File: config.mk
export PLATFORM = ihp-sg13g2
export DESIGN_NAME = btb_ctrl
export DESIGN_NICKNAME = d
export VERILOG_FILES = /design/src/rtl/btb_ctrl.sv
export SDC_FILE = /design/constraint.sdc
export NUM_CORES = 1
export LEC_CHECK = 0
export BUFFER_PORTS_ARGS = -buffer_cell sg13g2_buf_2
export CAP_MARGIN = 0
export CORE_AREA = 20 20 195 198
export CTS_CLUSTER_SIZE = 6
export DETAILED_ROUTE_END_ITERATION = 12
export DIE_AREA = 0 0 215 218
export PLACE_DENSITY = 0.63
export SYNTH_ARGS = -nofsm -noshare
export SYNTH_HDL_FRONTEND = slang
export SYNTH_SLANG_ARGS = --single-unit
File: constraint.sdc
create_clock -name CLK -period 2.5 [get_ports CLK]
set_input_delay 0.25 -clock CLK [delete_from_list [all_inputs] [get_ports CLK]]
set_output_delay 0.25 -clock CLK [all_outputs]
set_load 0.05 [all_outputs]
File: src/rtl/btb_ctrl.sv
// -----------------------------------------------------------------------------
// btb_ctrl
//
// Arbitration and write sequencing for a single-ported branch target buffer
// array. Fetch lookups and resolved-branch updates from EX compete for the
// one array port. Updates are parked in a 2-entry FIFO and drained whenever
// fetch is not using the port. A starvation counter forces a drain when the
// queue stays full behind lookups for too long. A flush request walks every
// set and clears it, one set per cycle.
//
// Ports
//   CLK, nRST      clock (rising edge), asynchronous active-low reset
//   lookup_req     fetch wants the array port this cycle
//   lookup_gnt     array port is given to the lookup this cycle
//   upd_valid      EX presents a resolved branch (pc/target/taken)
//   upd_ready      update queue can take the branch this cycle
//   upd_pc         PC of the resolved branch
//   upd_target     resolved branch target
//   upd_taken      branch was taken (not-taken invalidates the entry)
//   flush_req      invalidate every BTB set
//   flush_busy     flush walk in progress
//   arr_we         array write strobe
//   arr_idx        array set index to write
//   arr_wtag       tag to write
//   arr_wtarget    target to write
//   arr_wvalid     valid bit to write
//   dbg_state      FSM state (0 = IDLE, 1 = FLUSH)
//   dbg_count      number of queued updates
//
// Handshake: an update transfers on a rising CLK edge where
// upd_valid && upd_ready. upd_ready does not depend on upd_valid, and it is
// deliberately not raised when the queue is full even if the head is being
// written out in the same cycle.
// -----------------------------------------------------------------------------
module btb_ctrl #(
  parameter int ENTRIES    = 16,
  parameter int STARVE_MAX = 4,
  localparam int IW        = $clog2(ENTRIES),
  localparam int TW        = 30 - IW
) (
  input  logic          CLK,
  input  logic          nRST,
  input  logic          lookup_req,
  output logic          lookup_gnt,
  input  logic          upd_valid,
  input  logic [31:0]   upd_pc,
  input  logic [31:0]   upd_target,
  input  logic          upd_taken,
  output logic          upd_ready,
  input  logic          flush_req,
  output logic          flush_busy,
  output logic          arr_we,
  output logic [IW-1:0] arr_idx,
  output logic [TW-1:0] arr_wtag,
  output logic [31:0]   arr_wtarget,
  output logic          arr_wvalid,
  output logic          dbg_state,
  output logic [1:0]    dbg_count
);

  localparam int SW = $clog2(STARVE_MAX + 1);
  localparam logic [SW-1:0] STARVE_LIM = SW'(STARVE_MAX);
  localparam logic [IW-1:0] LAST_IDX   = IW'(ENTRIES - 1);

  typedef enum logic {
    IDLE  = 1'b0,
    FLUSH = 1'b1
  } state_t;

  typedef struct packed {
    logic [IW-1:0] idx;
    logic [TW-1:0] tag;
    logic [31:0]   target;
    logic          taken;
  } upd_t;

  state_t        state;
  upd_t          fifo [2];
  logic          wr_ptr;
  logic          rd_ptr;
  logic [1:0]    count;
  logic [SW-1:0] starve;
  logic [IW-1:0] fidx;

  upd_t new_ent;
  upd_t head;
  logic push;
  logic do_pop;
  logic flush_go;

  assign new_ent.idx    = upd_pc[IW+1:2];
  assign new_ent.tag    = upd_pc[31:IW+2];
  assign new_ent.target = upd_target;
  assign new_ent.taken  = upd_taken;

  assign head       = fifo[rd_ptr];
  assign upd_ready  = (state == IDLE) && (count != 2'd2);
  assign push       = upd_valid && upd_ready;
  assign flush_busy = (state == FLUSH);
  assign dbg_state  = state;
  assign dbg_count  = count;

  // Port arbitration. Priority in IDLE: flush, lookup (unless starving a
  // full queue), queued write. nRST gates the flush so that while reset is
  // held the port simply follows lookup_req.
  always_comb begin
    lookup_gnt  = 1'b0;
    arr_we      = 1'b0;
    arr_idx     = '0;
    arr_wtag    = '0;
    arr_wtarget = '0;
    arr_wvalid  = 1'b0;
    flush_go    = 1'b0;
    do_pop      = 1'b0;
    if (state == FLUSH) begin
      arr_we  = 1'b1;
      arr_idx = fidx;
    end else if (flush_req && nRST) begin
      flush_go = 1'b1;
    end else if (lookup_req && (starve < STARVE_LIM)) begin
      lookup_gnt = 1'b1;
    end else if (count != 2'd0) begin
      do_pop      = 1'b1;
      arr_we      = 1'b1;
      arr_idx     = head.idx;
      arr_wtag    = head.tag;
      arr_wtarget = head.target;
      arr_wvalid  = head.taken;
    end
  end

  always_ff @(posedge CLK or negedge nRST) begin
    if (!nRST) begin
      state   <= IDLE;
      count   <= 2'd0;
      wr_ptr  <= 1'b0;
      rd_ptr  <= 1'b0;
      starve  <= '0;
      fidx    <= '0;
      fifo[0] <= '0;
      fifo[1] <= '0;
    end else begin
      case (state)
        IDLE: begin
          if (flush_go) begin
            // Pending updates are dropped: the walk would erase them anyway.
            count  <= 2'd0;
            wr_ptr <= 1'b0;
            rd_ptr <= 1'b0;
            starve <= '0;
            fidx   <= '0;
            state  <= FLUSH;
          end else begin
            if (push) begin
              fifo[wr_ptr] <= new_ent;
              wr_ptr       <= ~wr_ptr;
            end
            if (do_pop) begin
              rd_ptr <= ~rd_ptr;
            end
            if (push && !do_pop) begin
              count <= count + 2'd1;
            end else if (!push && do_pop) begin
              count <= count - 2'd1;
            end
            // Starvation only counts while the queue is full and losing the
            // port to fetch; any drain resets it.
            if (do_pop) begin
              starve <= '0;
            end else if ((count == 2'd2) && lookup_gnt && (starve < STARVE_LIM)) begin
              starve <= starve + SW'(1);
            end
          end
        end
        FLUSH: begin
          // fidx wraps back to 0 after the last set.
          fidx <= fidx + IW'(1);
          if (fidx == LAST_IDX) begin
            state <= IDLE;
          end
        end
        default: state <= IDLE;
      endcase
    end
  end

endmodule

# Word level (Yosys, flattened, before mapping)
# Cells that the tools add are included.
[word_totals]
reg_bits = 138
in_bits = 70
output_inout_bits = 70
word_cells = 100
[classes]
n_addsub = 4
order_cmp = 4
n_eq_ne = 4
n_mux = 47
bitwise = 6
reduce_logical = 21
[op_table]
columns = ["operator", "n"]
rows = [
  ["2-to-1 mux 63 bit", 4],
  ["2-to-1 mux 32 bit", 4],
  ["bitwise mux 126 bit", 1],
  ["2-to-1 mux 26 bit", 4],
  ["demux 63 bit (select 1 bit)", 1],
  ["2-to-1 mux 1 bit", 20],
  ["2-to-1 mux 4 bit", 5],
  ["logical AND 1 bit", 9],
  ["2-to-1 mux 3 bit", 3],
  ["one-hot mux 4 bit (2 select lines)", 1],
  ["AND reduction 2 bit", 4],
  ["2-to-1 mux 2 bit", 3],
  ["nonzero test 2 bit", 3],
  ["nonzero test 3 bit", 2],
  ["adder 4 x 1 -> 4 bit, second input constant", 1],
  ["equality test 4 bit, second input constant", 1],
  ["greater-or-equal comparator 2 bit, second input constant", 2],
  ["!= test 2 bit, second input constant", 2],
  ["inverter 1 bit", 4],
  ["inverter 1 -> 2 bit", 2],
  ["adder 3 x 1 -> 3 bit, second input constant", 1],
  ["< comparator 3 bit, second input constant", 1],
  ["AND reduction 3 bit", 1],
  ["adder 2 x 1 -> 2 bit, second input constant", 1],
  ["5 further kinds", 6],
]

# Logic depth before layout (Yosys ltp)
# Gate-level depths: netlist (run 1).
[depth]
depth_word = 10
ltp_mapped = 6
ltp_nobuf = 4

# Worst setup path after synthesis (run 1)
# Ideal clock, no wire load.
[synth_timing]
path_kind = "register -> output"
start = "reg state, in the netlist dbg_state"
end = "out arr_idx[2]"
arrival_time_ns = 1.300
slack_ns = 0.950
path_stages_with_launch = 7
path_buffers = 3
path_cell_list = "dfrbpq_1 > buf_8 > a21oi_2 > nand3_1 > buf_2 > buf_4 > o21ai_1"
[synth_between]
elab_chain_len = 1
[synth_rtl]
columns = ["item", "line_no", "rtl"]
rows = [
  ["start, declared", "77", "state_t state;"],
  ["start signal, assigned", "134", "state <= IDLE;"],
  ["start signal, assigned", "152", "state <= FLUSH;"],
  ["start signal, assigned", "179", "state <= IDLE;"],
  ["2-to-1 mux 4 bit", "115", "if (state == FLUSH) begin"],
  ["end, declared", "53", "output logic [IW-1:0] arr_idx,"],
]
# Every way passes these cells.

# Worst setup path in the final report (run 1)
[layout_timing]
start = "reg rd_ptr"
end = "out arr_wtag[5]"
[layout_between]
elab_chain_len = 8
[layout_rtl]
columns = ["item", "line_no", "rtl"]
rows = [
  ["start, declared", "80", "logic rd_ptr;"],
  ["start signal, assigned", "159", "rd_ptr <= ~rd_ptr;"],
  ["inverter 1 -> 2 bit (not written as such)", "96", "assign head = fifo[rd_ptr];"],
  ["2-to-1 mux 63 bit (not written as such) (3 in series)", "96", ""],
  ["2-to-1 mux 26 bit", "122", "end else if (count != 2'd0) begin"],
  ["2-to-1 mux 26 bit", "120", "end else if (lookup_req && (starve < STARVE_LIM)) begin"],
  ["2-to-1 mux 26 bit", "118", "end else if (flush_req && nRST) begin"],
  ["2-to-1 mux 26 bit", "115", ""],
  ["end, declared", "54", "output logic [TW-1:0] arr_wtag,"],
]
# Every way passes these cells. The select of a mux whose other input is x is not followed.

==> reports/metrics.csv, run 1 <==
metric,value,unit
status,finished with violations,
failing checks,fanout limit,
mux share of post-synthesis cell area,19.0,%
power share of the combinational group,19.6,%
Hold WC Path Type,in2reg,
Initial Utilization,39.8,%
RSZ-0062 raised after global routing,no,
max-cap violations,0,
xor and xnor area share after synthesis,0.240,%
final WL,24.0,mm
clock latency at the later pin of the worst-skew pair,370,ps
Resized Gates After CTS,0,
routed wl Metal3,11.4,mm
most common library cell in the layout ignoring fill and taps,buf_2,
TritonCTS buffer count,49,
Syn Nets,632,
vias,4680,
# setup viols final,0,
die area,0.0469,mm²
Post-CTS Hold Buffers,0,
Metal4 WL,76,µm
Worst-path clk slew,20,ps
Setup TNS,0,ps
clk_skew,4.50,ps
TritonCTS clock tree,built,
Die Span Y,218,µm
syn avg cell area,21.5,µm²
Hold Fails Final Rpt,0,
Peak supply drop,4400,µV
Seq cells post-synth,138,
largest net degree at the start of global routing,17,
Mapped Cells,562,
clock network power share,29.8,%
wire length per cell,30.2,µm
sw frac,22.9,%
Synth cell types,26,
max-fanout violation count,1,
simple-gate share of the synthesized area,10.6,%
Power Total,9.06,mW
Lkg Pwr,1090,nW
CTS H-Tree Depth,5,
CP endpoint kind,output pin,
first-pass GRT wire length,37.0,mm
Flop pwr share,50.5,%
placer congestion estimate,0.540,
initial antenna violation count,0,
max frequency,0.489,GHz
clock sinks,138,
gr ovfl total,0,
wl on Metal2,12.5,mm
largest family of logic cells by synthesized area,multiplexers,
Worst-Margin Slew,260,ps
nets,858,
post-CTS setup buffer count,0,
Port Buf Inserts,137,
# diodes,0,
internal power,6.98,mW
post-synthesis sequential area ratio,55.8,%
Startpoint Class,flip-flop,
Syn Std Cell Area,0.0121,mm²
vias in the first global route,5376,
Area Overhead vs Synth,21.1,%
Worst slew margin,89.6,%
min setup slack post-route,455,ps
pre-CTS setup slack,543,ps
most frequent cells in the layout,"buf_2 (143), dfrbpq_1 (138), mux2_1 (127)",
Most used DFF post-synth,dfrbpq_1,
Root Buffer,buf_8,
gr usage total,6.90,%
worst reg-to-reg setup slack,880,ps
Clock Tree Buf Depth,3,
# IOs,140,
critical path class,reg2out,
Crit path required time,2250,ps
power density over the cells,618,mW/mm²
WP data arrival,1790,ps
DP HPWL,18.7,mm
Initial DRC Count,96,
post-synthesis compound-gate area fraction,7.00,%
Pre-Repair DR Iteration Count,4,
die width,215,µm
Yosys warnings,1,
Rows,46,
max-slew violation count,0,
core area,0.0304,mm²
vias per std cell,5.88,
share of layout cells above drive strength 1,24.2,%
# DRC,0,
Psw,2.08,mW
fin crit share,81.8,%
crit-path max FO,8,
Tmin final,2040,ps
Tap Cells,0,
Routed Antenna Nets,0,
metrics by stage:
stage               instances  utilization [%]  cell area [µm²]  hold slack (ps)
detailed placement        737             43.1            13100              286
finish                    796             48.3            14700             80.3
floorplan                 562                -            12100              270
global route              796             48.3            14700             53.1
CTS                       796             48.3            14700             53.2
global placement          737             43.1            13100              289
layout make-up:
class                   instances  area [µm²]
clock inverters                10        54.4
clock buffers                  49        1500
fillers                      1714       15700
inverters                       7        38.1
flip-flops and latches        138        6760
repair buffers                218        1840
multi-input cells             374        4460
critical path: stages, from the launching register on:
cell	delay, ps
dfrbpq_1	240
buf_1	190
buf_1	230
buf_1	170
buf_1	200
and2_1	130
a21oi_1	30
nor2_1	80
buf_2	160
state kept, by name, indices dropped and copies added (netlist names):
register,cells
fidx,4
rd_ptr,1
wr_ptr,1
dbg_state,1
starve,3
dbg_count,2
fifo,126
routing by layer:
metal,track usage [%],share of wire [%],vias to the layer above
Metal2,16.1,52,2154
Metal1,-,-,2491
Metal4,0,0.32,4
Metal3,11.8,47,31
Metal5,0,0.037,-
worst paths after layout:
check | end | startpoint | cells after the start
worst max-delay path | arr_wtag[5] | rd_ptr | 8
worst min-delay path | fifo[54] | upd_pc[27] | 2
worst max register to register | fifo[48] | dbg_state | 7
worst min register to register | starve[2] | starve[2] | 2
max in group asynchronous | fifo[33] | nRST | 7
min in group asynchronous | starve[1] | nRST | 1
power by group through the flow:
stage | logic [mW] | registers, mW | clock network (mW)
5_1_grt | 1.96 | 4.65 | 2.84
6_report | 1.78 | 4.58 | 2.71
3_3_place_gp | 1.74 | 4.57 | 0
2_1_floorplan | 1.35 | 4.51 | 0
4_1_cts | 1.79 | 4.59 | 2.73
3_5_place_dp | 1.79 | 4.60 | 0
cells in the mapped netlist, types with 4 or more instances:
master / number / area, µm²
nor2_1: 66 / 479
buf_2: 10 / 90.7
and2_1: 65 / 590
buf_16: 12 / 544
nand2_1: 9 / 65.3
inv_1: 7 / 38.1
a21oi_1: 69 / 626
a21o_1: 4 / 50.8
dfrbpq_1: 138 / 6760
buf_1: 17 / 123
nand2b_1: 4 / 36.3
o21ai_1: 12 / 109
mux2_1: 127 / 2300
cell families (layout without fill, tap and decap cells):
logic type | after synthesis | count (layout)
compound gates | 90 | 90
xor+xnor | 2 | 2
buf+inv | 50 | 284
flops | 138 | 138
mux | 127 | 127
simple gates | 155 | 155
Power figures use the tool's default switching activity.
==> inputs of run 2 (changes only) <==
Settings changed: PLACE_DENSITY 0.63 to 0.66.
Clock period 2.5 ns to 1.8 ns, I/O delays scaled along.
==> reports/metrics.csv, run 2 (synthesized netlist as in run 1, its figures left out) <==
metric,value,unit,change
clock latency at the later pin of the worst-skew pair,380,ps,about the same
CP bufs+invs,6,,+1
largest net degree at the start of global routing,17,,unchanged
wire length per cell,29.4,µm,-2.5%
vias,4993,,+6.7%
Peak supply drop,9790,µV,+120%
TritonCTS buffer count,49,,unchanged
status,finished with violations,,
Area Overhead vs Synth,30.1,%,
max frequency,0.579,GHz,
top flop regs,"fifo x126, fidx x4, starve x3",,
Tmin final,1730,ps,
Metal4 WL,272,µm,+260%
gr ovfl total,0,,unchanged
power share of the combinational group,20.6,%,+1.0 points
die area,0.0469,mm²,unchanged
Pre-Repair DR Iteration Count,4,,unchanged
max-fanout violation count,1,,unchanged
fillcell total,1629,,-5.0%
CP peak stage delay,370,ps,+130 ps
first-pass GRT wire length,38.6,mm,+4.4%
register area,0.00676,mm²,about the same
failing checks,fanout limit,,
CP endpoint kind,output pin,,
CP cell instances,dlygate4sd3_1 > buf_2 > a21oi_2 > nand3_1 > buf_4 > buf_2 > buf_2 > nor2_1 > buf_2,,
share of layout cells above drive strength 1,25.0,%,+0.75 points
WP data arrival,1550,ps,-240 ps
most frequent cells in the layout,"buf_2 (148), dfrbpq_1 (136), mux2_1 (127)",,
Routed Antenna Nets,0,,unchanged
Root Buffer,buf_8,,
vias in the first global route,5644,,+5.0%
Lkg Pwr,1050,nW,-3.5%
number of flip-flops in the largest register,126,,unchanged
post-route insts no fill,856,,+7.5%
max-cap violations,0,,unchanged
fin crit share,96.0,%,
clk_skew,18.0,ps,+13.5 ps
max-slew violation count,0,,unchanged
core area,0.0304,mm²,unchanged
crit-path max FO,8,,unchanged
Crit path required time,1620,ps,-630 ps
Post-Place Cells,740,,+0.41%
Hold WC Path Type,in2reg,,
final WL,25.2,mm,+4.8%
most common library cell in the layout ignoring fill and taps,buf_2,,
Psw,2.94,mW,+41%
TritonCTS clock tree,built,,
Port Buf Inserts,137,,unchanged
Rows,46,,unchanged
critical path class,in2out,,
clock sinks,138,,unchanged
multi-input combinational cell area,0.00448,mm²,+0.45%
Flop pwr share,49.9,%,-0.6 points
wl on Metal2,13.3,mm,+5.7%
# setup viols final,0,,unchanged
Worst-path clk slew,30,ps,about the same
Worst slew margin,89.6,%,about the same
gr usage total,7.20,%,+0.30 points
Worst path slowest cell,dlygate4sd3_1,,
worst reg-to-reg setup slack,370,ps,-510 ps
nets,918,,+7.0%
largest reg by FF count,fifo,,
Hold Fails Final Rpt,0,,unchanged
Tap Cells,0,,unchanged
CP top delay family,buffers and inverters,,
Die Span Y,218,µm,unchanged
Startpoint Class,primary input,,
die width,215,µm,unchanged
# diodes,0,,unchanged
# IOs,140,,unchanged
routed wl Metal3,11.6,mm,+2.3%
CP most frequent cell,buf_2,,
power density over the cells,810,mW/mm²,+31%
Initial DRC Count,147,,+53%
clock network power share,29.5,%,-0.3 points
# DRC,0,,unchanged
initial antenna violation count,0,,unchanged
CTS H-Tree Depth,5,,unchanged
placer congestion estimate,0.557,,+3.1%
DP HPWL,18.7,mm,-0.17%
Initial Utilization,39.8,%,unchanged
Worst-Margin Slew,260,ps,-0.559 ps
post-CTS setup buffer count,0,,unchanged
vias per std cell,5.83,,-0.79%
internal power,9.82,mW,+41%
sw frac,23.0,%,+0.091 points
Clock Tree Buf Depth,3,,unchanged
Power Total,12.8,mW,+41%
==> run 2: worst paths after layout <==
path,startpoint,end,cells after the start
worst max-delay path,nRST,arr_wtag[23],9
worst min-delay path,upd_target[3],fifo[4],2
worst max register to register,dbg_state,fifo[58],6
worst min register to register,starve[2],starve[2],2
max in group asynchronous,nRST,fifo[13],6
min in group asynchronous,nRST,fidx[0],2
==> run 2: area by class of cell <==
class / instances / share of cell area, %
clock buffer: 49 / 9.55
clock inverter: 10 / 0.346
inverter: 7 / 0.254
multi-input combinational: 374 / 28.5
sequential: 138 / 43.0
timing repair buffer: 278 / 18.4
==> run 2: power groups by stage <==
stage | logic, mW | clock network, mW | registers [mW]
floorplan | 1.88 | 0 | 6.26
global placement | 2.44 | 0 | 6.34
detailed placement | 2.52 | 0 | 6.38
CTS | 2.61 | 3.80 | 6.36
global route | 2.89 | 3.96 | 6.46
finish | 2.63 | 3.76 | 6.36
==> run 2: worst reg2reg max path, stage by stage (launching register included) <==
cell and delay (ps):
dfrbpq_1 190, a21oi_2 80, buf_1 160, nand4_1 200, buf_1 230, buf_1 250
mux2_1 190
==> run 2: per-layer routing <==
metal	part of all wire, %	track usage [%]	up-vias
Metal1	-	-	2618
Metal3	46	12.3	51
Metal5	0	0	-
Metal2	53	16.9	2324
Metal4	1.1	0.0651	0
==> run 2: stage by stage <==
step | setup TNS (ps) | instance area, µm² | worst slack (ps) | utilization (%) | hold WS (ps)
4_1_cts | 0 | 15500 | 1.39 | 51.2 | 1.22
3_5_place_dp | 0 | 13100 | 226 | 43.3 | 288
5_1_grt | -38.7 | 15700 | -13.6 | 51.8 | 13.4
3_3_place_gp | 0 | 13100 | 236 | 43.3 | 289
2_1_floorplan | 0 | 12100 | 320 | - | 270
6_report | 0 | 15700 | 72.0 | 51.8 | 28.1
==> run 2: repair_timing <==
| action | in CTS | in global routing |
|---|---|---|
| endpoints found under the setup margin | 0 | 61 |
| hold endpoints to repair | 84 | 10 |
| hold buffers | 52 | 5 |
| gates resized for setup | 0 | 29 |
